`config.mk`:
```
export PLATFORM = asap7
export DESIGN_NAME = output_serializer_flat
export DESIGN_NICKNAME = d
export VERILOG_FILES = /design/src/rtl/output_serializer_if.sv /design/src/rtl/output_serializer.sv /design/src/flat_wrapper.sv
export SDC_FILE = /design/constraint.sdc
export NUM_CORES = 2
export LEC_CHECK = 0
export BUFFER_PORTS_ARGS = -buffer_cell BUFx3_ASAP7_75t_R
export CELL_PAD_IN_SITES_DETAIL_PLACEMENT = 1
export CELL_PAD_IN_SITES_GLOBAL_PLACEMENT = 1
export CORE_MARGIN = 1.5
export CORE_UTILIZATION = 45
export CORNER = WC
export CTS_CLUSTER_SIZE = 14
export DETAILED_ROUTE_END_ITERATION = 6
export PLACE_DENSITY = 0.86
export REMOVE_ABC_BUFFERS = 1
export SYNTH_ARGS = -nofsm -noshare
export SYNTH_HDL_FRONTEND = slang
export SYNTH_SLANG_ARGS = --single-unit
```
`constraint.sdc`:
```
# times in ps, capacitances in fF
create_clock -name clk -period 2450 [get_ports clk]
set_input_delay 122.5 -clock clk [delete_from_list [all_inputs] [get_ports clk]]
set_output_delay 122.5 -clock clk [all_outputs]
set_load 2 [all_outputs]
```
`src/rtl/output_serializer_if.sv`:
```
// Vector-in / word-out stream bundle for output_serializer. The master side is the serializer;
// the slave side feeds vectors and drains beats.
interface output_serializer_if #(
   parameter int N          = 8,
   parameter int DATA_WIDTH = 32,
   parameter int MAX_CHAINS = 4,
   parameter int DROP_WIDTH = 16
);
   localparam int CW = $clog2(MAX_CHAINS);
   localparam int IW = $clog2(N);

   logic                  valid_in;
   logic                  eof_in;
   logic [CW-1:0]         chainId_in;
   logic [DATA_WIDTH-1:0] vector_in [N-1:0];

   logic [DATA_WIDTH-1:0] word_out;
   logic                  word_valid;
   logic                  word_ready;
   logic [IW-1:0]         word_index;
   logic                  word_last;
   logic                  word_eof;
   logic [CW-1:0]         word_chainId;

   logic                  full;
   logic [DROP_WIDTH-1:0] drop_count;

   modport master (
      input  valid_in, eof_in, chainId_in, vector_in, word_ready,
      output word_out, word_valid, word_index, word_last, word_eof, word_chainId,
      output full, drop_count
   );

   modport slave (
      output valid_in, eof_in, chainId_in, vector_in, word_ready,
      input  word_out, word_valid, word_index, word_last, word_eof, word_chainId,
      input  full, drop_count
   );
endinterface

```
`src/rtl/output_serializer.sv`:
```
// Queues tagged N-element vectors in an OB_DEPTH-entry circular buffer and drains them
// one element per beat onto a valid/ready word stream; overflowing vectors are counted and dropped.
module output_serializer #(
   parameter int N          = 8,
   parameter int DATA_WIDTH = 32,
   parameter int OB_DEPTH   = 4,
   parameter int MAX_CHAINS = 4,
   parameter int DROP_WIDTH = 16
) (
   input  logic              clk,
   input  logic              reset,
   output_serializer_if.master bus
);
   localparam int CW = $clog2(MAX_CHAINS);
   localparam int IW = $clog2(N);
   localparam int PW = $clog2(OB_DEPTH);
   localparam logic [IW-1:0] LAST_IDX = IW'(N - 1);
   localparam logic [PW:0]   DEPTH    = (PW + 1)'(OB_DEPTH);

   typedef enum logic {IDLE, SEND} state_t;

   state_t                state_reg;
   logic [PW-1:0]         wr_ptr_reg, rd_ptr_reg;
   logic [PW:0]           count_reg;
   logic [IW-1:0]         idx_reg;
   logic [IW-1:0]         idx_next;
   logic                  hold_eof_reg;
   logic [DATA_WIDTH-1:0] hold_vec_reg [N-1:0];
   logic [DATA_WIDTH-1:0] head_vec [N-1:0];
   logic                  head_eof;
   logic [CW-1:0]         head_chain;
   logic                  mem_eof [OB_DEPTH];
   logic [CW-1:0]         mem_chain [OB_DEPTH];

   logic                  word_valid_reg, word_last_reg, word_eof_reg;
   logic [DATA_WIDTH-1:0] word_out_reg;
   logic [CW-1:0]         word_chainId_reg;
   logic [DROP_WIDTH-1:0] drop_count_reg;

   logic full, pop, push, drop;

   assign full     = (count_reg == DEPTH);
   // Pop either to start from idle or to chain the next vector straight after the last beat.
   assign pop      = (count_reg != '0) &&
                     ((state_reg == IDLE) ||
                      (state_reg == SEND && bus.word_ready && idx_reg == LAST_IDX));
   assign push     = bus.valid_in && (!full || pop);
   assign drop     = bus.valid_in && full && !pop;
   assign idx_next = idx_reg + IW'(1);

   assign head_eof   = mem_eof[rd_ptr_reg];
   assign head_chain = mem_chain[rd_ptr_reg];

   // One storage lane and one holding lane per element.
   for (genvar gi = 0; gi < N; gi++) begin : g_lane
      logic [DATA_WIDTH-1:0] lane_mem [OB_DEPTH];

      always_ff @(posedge clk) begin
         if (push) lane_mem[wr_ptr_reg] <= bus.vector_in[gi];
      end

      assign head_vec[gi] = lane_mem[rd_ptr_reg];

      always_ff @(posedge clk or posedge reset) begin
         if (reset)    hold_vec_reg[gi] <= '0;
         else if (pop) hold_vec_reg[gi] <= head_vec[gi];
      end
   end

   always_ff @(posedge clk) begin
      if (push) begin
         mem_eof[wr_ptr_reg]   <= bus.eof_in;
         mem_chain[wr_ptr_reg] <= bus.chainId_in;
      end
   end

   always_ff @(posedge clk or posedge reset) begin
      if (reset) begin
         wr_ptr_reg     <= '0;
         rd_ptr_reg     <= '0;
         count_reg      <= '0;
         drop_count_reg <= '0;
      end else begin
         if (push) wr_ptr_reg <= wr_ptr_reg + PW'(1);
         if (pop)  rd_ptr_reg <= rd_ptr_reg + PW'(1);
         case ({push, pop})
            2'b10:   count_reg <= count_reg + (PW + 1)'(1);
            2'b01:   count_reg <= count_reg - (PW + 1)'(1);
            default: count_reg <= count_reg;
         endcase
         if (drop && drop_count_reg != '1) drop_count_reg <= drop_count_reg + DROP_WIDTH'(1);
      end
   end

   always_ff @(posedge clk or posedge reset) begin
      if (reset) begin
         state_reg        <= IDLE;
         idx_reg          <= '0;
         hold_eof_reg     <= 1'b0;
         word_valid_reg   <= 1'b0;
         word_out_reg     <= '0;
         word_last_reg    <= 1'b0;
         word_eof_reg     <= 1'b0;
         word_chainId_reg <= '0;
      end else if (pop) begin
         state_reg        <= SEND;
         idx_reg          <= '0;
         hold_eof_reg     <= head_eof;
         word_valid_reg   <= 1'b1;
         word_out_reg     <= head_vec[0];
         word_last_reg    <= (LAST_IDX == '0);
         word_eof_reg     <= head_eof && (LAST_IDX == '0);
         word_chainId_reg <= head_chain;
      end else if (state_reg == SEND && bus.word_ready) begin
         if (idx_reg == LAST_IDX) begin
            state_reg      <= IDLE;
            word_valid_reg <= 1'b0;
            word_last_reg  <= 1'b0;
            word_eof_reg   <= 1'b0;
         end else begin
            idx_reg       <= idx_next;
            word_out_reg  <= hold_vec_reg[idx_next];
            word_last_reg <= (idx_next == LAST_IDX);
            word_eof_reg  <= hold_eof_reg && (idx_next == LAST_IDX);
         end
      end
   end

   assign bus.word_valid   = word_valid_reg;
   assign bus.word_out     = word_out_reg;
   assign bus.word_index   = idx_reg;
   assign bus.word_last    = word_last_reg;
   assign bus.word_eof     = word_eof_reg;
   assign bus.word_chainId = word_chainId_reg;
   assign bus.full         = full;
   assign bus.drop_count   = drop_count_reg;
endmodule
```
`src/flat_wrapper.sv`:
```
// flat-port wrapper written by rule: the top's interface ports become plain ports
module output_serializer_flat 
#(
   parameter int N          = 8,
   parameter int DATA_WIDTH = 32,
   parameter int OB_DEPTH   = 4,
   parameter int MAX_CHAINS = 4,
   parameter int DROP_WIDTH = 16
)
  (clk, reset, bus_valid_in, bus_eof_in, bus_chainId_in, bus_vector_in, bus_word_ready, bus_word_out, bus_word_valid, bus_word_index, bus_word_last, bus_word_eof, bus_word_chainId, bus_full, bus_drop_count);
  output_serializer_if #(.N(N), .DATA_WIDTH(DATA_WIDTH), .MAX_CHAINS(MAX_CHAINS), .DROP_WIDTH(DROP_WIDTH)) bus_i ();
  input  logic clk;
  input  logic reset;
  input wire logic [$bits(bus_i.valid_in)-1:0] bus_valid_in;
  input wire logic [$bits(bus_i.eof_in)-1:0] bus_eof_in;
  input wire logic [$bits(bus_i.chainId_in)-1:0] bus_chainId_in;
  input wire logic [$bits(bus_i.vector_in)-1:0] bus_vector_in;
  input wire logic [$bits(bus_i.word_ready)-1:0] bus_word_ready;
  output wire logic [$bits(bus_i.word_out)-1:0] bus_word_out;
  output wire logic [$bits(bus_i.word_valid)-1:0] bus_word_valid;
  output wire logic [$bits(bus_i.word_index)-1:0] bus_word_index;
  output wire logic [$bits(bus_i.word_last)-1:0] bus_word_last;
  output wire logic [$bits(bus_i.word_eof)-1:0] bus_word_eof;
  output wire logic [$bits(bus_i.word_chainId)-1:0] bus_word_chainId;
  output wire logic [$bits(bus_i.full)-1:0] bus_full;
  output wire logic [$bits(bus_i.drop_count)-1:0] bus_drop_count;
  assign bus_i.valid_in = bus_valid_in;
  assign bus_i.eof_in = bus_eof_in;
  assign bus_i.chainId_in = bus_chainId_in;
  assign bus_i.vector_in = {>>{bus_vector_in}};
  assign bus_i.word_ready = bus_word_ready;
  assign bus_word_out = bus_i.word_out;
  assign bus_word_valid = bus_i.word_valid;
  assign bus_word_index = bus_i.word_index;
  assign bus_word_last = bus_i.word_last;
  assign bus_word_eof = bus_i.word_eof;
  assign bus_word_chainId = bus_i.word_chainId;
  assign bus_full = bus_i.full;
  assign bus_drop_count = bus_i.drop_count;
  output_serializer #(.N(N), .DATA_WIDTH(DATA_WIDTH), .OB_DEPTH(OB_DEPTH), .MAX_CHAINS(MAX_CHAINS), .DROP_WIDTH(DROP_WIDTH)) u_core (.clk(clk), .reset(reset), .bus(bus_i));
endmodule
```
# After elaboration in Yosys (flattened, before gate mapping)
# Memories as Yosys holds them, arrays and structs flattened. A register that Yosys moved wholly into a read port is not among the register bits.
# Cells that the tools add are included.
[totals] reg_bits=93 ram_bits=1036 inputBits=263 output_inout_bits=57 word_cells=73 n_memories=10
[memory_table] name="u_core.g_lane[0].lane_mem" depth=4 width=32 rd=1 rd_clocked_by_memory_dff=0 wr=1 line_no="output_serializer.sv:56" text="logic [DATA_WIDTH-1:0] lane_mem [OB_DEPTH];"
[memory_table] name="u_core.g_lane[1].lane_mem" depth=4 width=32 rd=1 rd_clocked_by_memory_dff=1 wr=1 line_no="output_serializer.sv:56"
[memory_table] name="u_core.g_lane[2].lane_mem" depth=4 width=32 rd=1 rd_clocked_by_memory_dff=1 wr=1 line_no="output_serializer.sv:56"
[memory_table] name="u_core.g_lane[3].lane_mem" depth=4 width=32 rd=1 rd_clocked_by_memory_dff=1 wr=1 line_no="output_serializer.sv:56"
[memory_table] name="u_core.g_lane[4].lane_mem" depth=4 width=32 rd=1 rd_clocked_by_memory_dff=1 wr=1 line_no="output_serializer.sv:56"
[memory_table] name="u_core.g_lane[5].lane_mem" depth=4 width=32 rd=1 rd_clocked_by_memory_dff=1 wr=1 line_no="output_serializer.sv:56"
[memory_table] name="+4 memories"
[op_classes] n_addsub=6 order_cmp=1 eq_ne=7 muxes=20 bitwise=1 n_reduce_logical=18
[op_table] op="$mux 32" count=4
[op_table] op="$bmux 32 s3" count=1
[op_table] op="$add 16x1->16 const B" count=1
[op_table] op="$ne 16x16->1 const B" count=1
[op_table] op="$mux 1" count=11
[op_table] op="$eq 3x3->1 const B" count=3
[op_table] op="$mux 3" count=3
[op_table] op="$logic_and 1x1->1" count=8
[op_table] op="$add 3x1->3 const B" count=2
[op_table] op="$pmux 3 s2" count=1
[op_table] op="$reduce_bool 2->1" count=3
[op_table] op="$add 2x1->2 const B" count=2
[op_table] op="$lt 3x4->1 const B" count=1
[op_table] op="$reduce_and 2->1" count=2
[op_table] op="$reduce_bool 3->1" count=1
[op_table] op="$sub 3x1->3 const B" count=1
[op_table] op="$eq 2x1->1 const B" count=1
[op_table] op="$eq 2x2->1 const B" count=1
[op_table] op="$logic_not 1->1" count=2
[op_table] op="$logic_or 1x1->1" count=2
[op_table] op="$ne 2x1->1 const B" count=1
[op_table] op="$not 1->1" count=1

# Logic depth before layout (Yosys ltp)
[logic_depth] word_depth=8 ltp_mapped=9 depth_no_buf=6

# Worst setup path before layout
# Ideal clock, no wire load.
[synth_path] kind="flip-flop to flip-flop" start="register u_core.idx_reg[2] (netlist: u_core.bus.word_index[2])" end="memory u_core.g_lane[6].lane_mem[3][0]" setup_time_ps=28.9 t_arrival_ps=432.2 required_ps=2421.1 setup_slack_ps=1988.9 path_stages_with_launch=9 n_path_buf=3 synth_period_minus_slack_ps=461.1 path_cell_list="DFFASRHQNx1 -> INVx2 -> AO31x2 -> OA211x2 -> BUFx6f -> BUFx3 -> BUFx2 -> AND3x1 -> AO21x1"
[synth_via] elab_chain_cells=8
[synth_lines] element="from (decl)" line_no="output_serializer.sv:25" text="logic [IW-1:0] idx_reg;"
[synth_lines] element="from (signal assigned)" line_no="output_serializer.sv:121" text="idx_reg <= idx_next;"
[synth_lines] element="$eq 3x3->1" line_no="output_serializer.sv:46" text="(state_reg == SEND && bus.word_ready && idx_reg == LAST_IDX));"
[synth_lines] element="$logic_and 1x1->1" line_no="output_serializer.sv:46"
[synth_lines] element="$logic_or 1x1->1" line_no="output_serializer.sv:45" text="((state_reg == IDLE) ||"
[synth_lines] element="$logic_and 1x1->1" line_no="output_serializer.sv:44" text="assign pop = (count_reg != '0) &&"
[synth_lines] element="$logic_or 1x1->1" line_no="output_serializer.sv:47" text="assign push = bus.valid_in && (!full || pop);"
[synth_lines] element="$logic_and 1x1->1" line_no="output_serializer.sv:47"
[synth_lines] element="$mux 1" line_no="output_serializer.sv:59" text="if (push) lane_mem[wr_ptr_reg] <= bus.vector_in[gi];"
[synth_lines] element="$mux 1 (not written as such)" line_no="output_serializer.sv:59"
[synth_lines] element="to (decl)" line_no="output_serializer.sv:56"
# No other way between the ends.

# Final worst setup path
[layout_path] start="register u_core.idx_reg[2] (netlist: u_core.bus.word_index[2])" end="register u_core.hold_vec_reg[53] in the netlist's numbering (read register of u_core.g_lane[1].lane_mem)"
[layout_via] elab_chain_cells=4
[layout_lines] element="$eq 3x3->1" line_no="output_serializer.sv:46"
[layout_lines] element="$logic_and 1x1->1" line_no="output_serializer.sv:46"
[layout_lines] element="$logic_or 1x1->1" line_no="output_serializer.sv:45"
[layout_lines] element="$logic_and 1x1->1" line_no="output_serializer.sv:44"
[layout_lines] element="to (decl)" line_no="output_serializer.sv:28" text="logic [DATA_WIDTH-1:0] hold_vec_reg [N-1:0];"
# No other way between the ends.
# A chain may end at the register's enable or synchronous reset.

==> results.cfg <==
[run_status]
outcome = finished clean

[logic_synthesis]
yosysUniqueCellTypes = 39
syn_inst = 6499
yosysSeqAreaShare = 0.474
ys_ff_latch = 1356
yosysWarnings = 1
synth_area_sq_um = 894
avgSynthCellArea_sq_um = 0.138

[sta]
worstMarginPinSlew_ps = 296
fin_ws_ps = 1339
final-hold-violation-count = 0
maxSlewViolCount = 0
finalSetupViolations = 0
finalClockSkew_ps = 15.7
clock.fmax_mhz = 900
fin_hold_ws_ps = 15.5
min_period_over_period = 0.453
period_minus_slack_ps = 1111
slew_headroom = 0.0737
rsz0062_at_grt = no

[routing]
route.detailed.drc = 0
wl_microns = 23200
wl_per_cell_microns = 3.17
dr_total_vias = 62434
drt_iter0_drc = 1966
drt-pass1-iter-count = 5
via_per_inst = 8.54
antenna_left = 0

[floorplan]
rows = 164
die_y_microns = 47.6
start_util = 0.453
dieArea_sq_mm = 0.00226
ios = 320
coreArea_sq_mm = 0.00197
die_w_microns = 47.6

[finish]
drive_gt1_frac = 0.223
fillers = 12051
final_area_sq_um = 970
antennaDiodeCount = 0
regArea_sq_um = 423
area_growth_pct = 8.56
largest_reg_flops = 1024
final_cells = 7311
multi_input_area_sq_um = 403
nNetsFinal = 7076

[clock_tree]
cts_root_buf = BUFx16f
cts_buffers = 106
cts.sinks = 1356
post_cts.repair.setup_buffers = 0
path_clk_slew_ps = 19
cts_tree = done
worstSkewPairLatency_ps = 141
htreeDepth = 3
cts_max_path_buffers = 3

[power_and_ir_drop]
power_w = 0.00292
power_density_mw_per_mm2 = 3010
ir_worst_vdd_mv = 1.27
p_leak_nw = 10200

[critical_path]
setup.worst_path.end_class = flop
required_ps = 2547
crit_type = flop to flop
cp_max_fo = 62
setup.worst_path.start_class = flop
worst_ep_arrival_time_ps = 1208

[grt]
first_global_vias = 58080
gr-usage-all-layers = 0.119
gr-total-overflow = 0
grt_pass1_wl_microns = 34200
grt_max_degree = 94

[place]
dp_slack_ps = 1406
place_hpwl_microns = 13900
gp_congestion = 0.560
placed_cells = 7077
place_area_sq_um = 912
io_buffers = 319

[min_path]
holdCritPathClass = primary input to async pin

[run]
drv_cap = 0
per-stage QoR:
stage	utilization	setup TNS [ps]
after floorplan	-	-3095360
final	0.492	0
after CTS	0.491	0
after detailed placement	0.463	0
after global placement	0.463	0
after global routing	0.492	0
kinds of logic (layout without fill, tap and decap cells):
| kind of cell | Yosys count | after routing | synth area share |
|---|---|---|---|
| AO/OA/AOI/OAI | 2406 | 2406 | 0.285 |
| AND/OR/NAND/NOR | 1657 | 1657 | 0.163 |
| flip-flops | 1356 | 1356 | 0.474 |
| buffers and inverters | 1060 | 1142 | 0.0751 |
| XOR/XNOR | 19 | 19 | 0.00341 |
| other | 1 | 320 | 0.0000489 |
final cells by class:
type                            instances  area share
Sequential cell                      1356       0.436
Multi-Input combinational cell       4082       0.415
Clock buffer                          195      0.0561
Timing Repair Buffer                  459      0.0430
Inverter                              488      0.0222
Tie cell                              320      0.0144
Tap cell                              411      0.0124
Yosys cell counts (all sizes together):
| library cell | count | area (sq um) |
|---|---|---|
| AO31 | 1 | 0.233 |
| AND4 | 6 | 0.612 |
| DFFASRHQN | 320 | 121 |
| XOR2 | 1 | 0.160 |
| OAI21 | 119 | 13.9 |
| AO221 | 241 | 35.1 |
| XNOR2 | 18 | 2.89 |
| AOI21 | 324 | 37.8 |
| DFFHQN | 1036 | 302 |
| AO32 | 33 | 3.85 |
| AND2 | 41 | 3.59 |
| OAI22 | 1 | 0.146 |
| NOR3 | 2 | 0.321 |
| OA31 | 1 | 0.219 |
| BUF | 572 | 45.8 |
| TIEHI | 1 | 0.0437 |
| OR4 | 10 | 1.02 |
| OA211 | 279 | 32.5 |
| NAND3 | 1 | 0.160 |
| AO22 | 32 | 4.20 |
| OR5 | 2 | 0.233 |
| OR3 | 29 | 2.54 |
| AO211 | 1 | 0.233 |
| OA21 | 209 | 21.3 |
| AND5 | 2 | 0.233 |
| NOR2 | 759 | 66.4 |
| OR2 | 122 | 10.7 |
| INV | 488 | 21.4 |
| AO21 | 1165 | 105 |
| AND3 | 272 | 23.8 |
| NAND2 | 411 | 36.0 |
placed cells by master (no fill, tap or decap), types with 2 or more instances in the layout:
master and instances:
AND2x2 41, AND3x1 269, AND3x2 3, AND4x1 6
AND5x1 2, AO21x1 964, AO21x2 201, AO221x1 241
AO22x1 32, AO32x1 33, AOI21x1 324, BUFx16f 11
BUFx2 140, BUFx24 104, BUFx3 341, BUFx5 47
BUFx6f 10, DFFASRHQNx1 320, DFFHQNx1 1036, INVx1 482
INVx2 2, INVx4 4, NAND2x1 410, NOR2x1 759
NOR3x1 2, OA211x2 279, OA21x2 209, OAI21x1 119
OR2x2 122, OR3x1 29, OR4x1 10, OR5x1 2
TIEHIx1 320, XNOR2x2 18
where the power goes:
group          leakage (nW)  internal, W  switching (W)
clock network          1170     0.000379       0.000192
logic                  5110     0.000585       0.000598
registers              3890     0.000983       0.000177
total                 10200      0.00195       0.000967
worst max-delay path, cell delays in order, from the launching register on:
cell and delay [ps]:
DFFASRHQNx1 123, INVx2 87, AO31x2 103, AND2x2 146, BUFx5 142, BUFx5 124
BUFx3 147, AO221x1 90
what timing repair did:
action,in CTS,in global routing
resized for setup,0,0
endpoints found under the hold margin,79,0
hold buffers,37,0
routing by layer:
layer	part of all wire	GRT usage	routed length, microns
M7	0.00013	0	3
M6	0.00017	0	4
M5	0.037	0.0299	861
M4	0.12	0.0298	2690
M3	0.50	0.253	11600
M2	0.35	0.268	8020
final timing paths:
check,endpoint,slack [ps],startpoint,depth (start not counted)
max in group asynchronous,u_core.hold_vec_reg[216],1910,reset,5
setup / recovery,u_core.hold_vec_reg[53],1339,u_core.bus.word_index[2],7
min in group clk,u_core.g_lane[4].lane_mem[1][10],18,bus_vector_in[138],2
hold / removal,u_core.hold_vec_reg[12],16,reset,2
setup reg to reg,u_core.hold_vec_reg[53],1339,u_core.bus.word_index[2],7
hold reg to reg,u_core.g_lane[7].lane_mem[3][6],97,u_core.g_lane[7].lane_mem[3][6],2
Note: power is estimated with default switching activity, not from simulation.
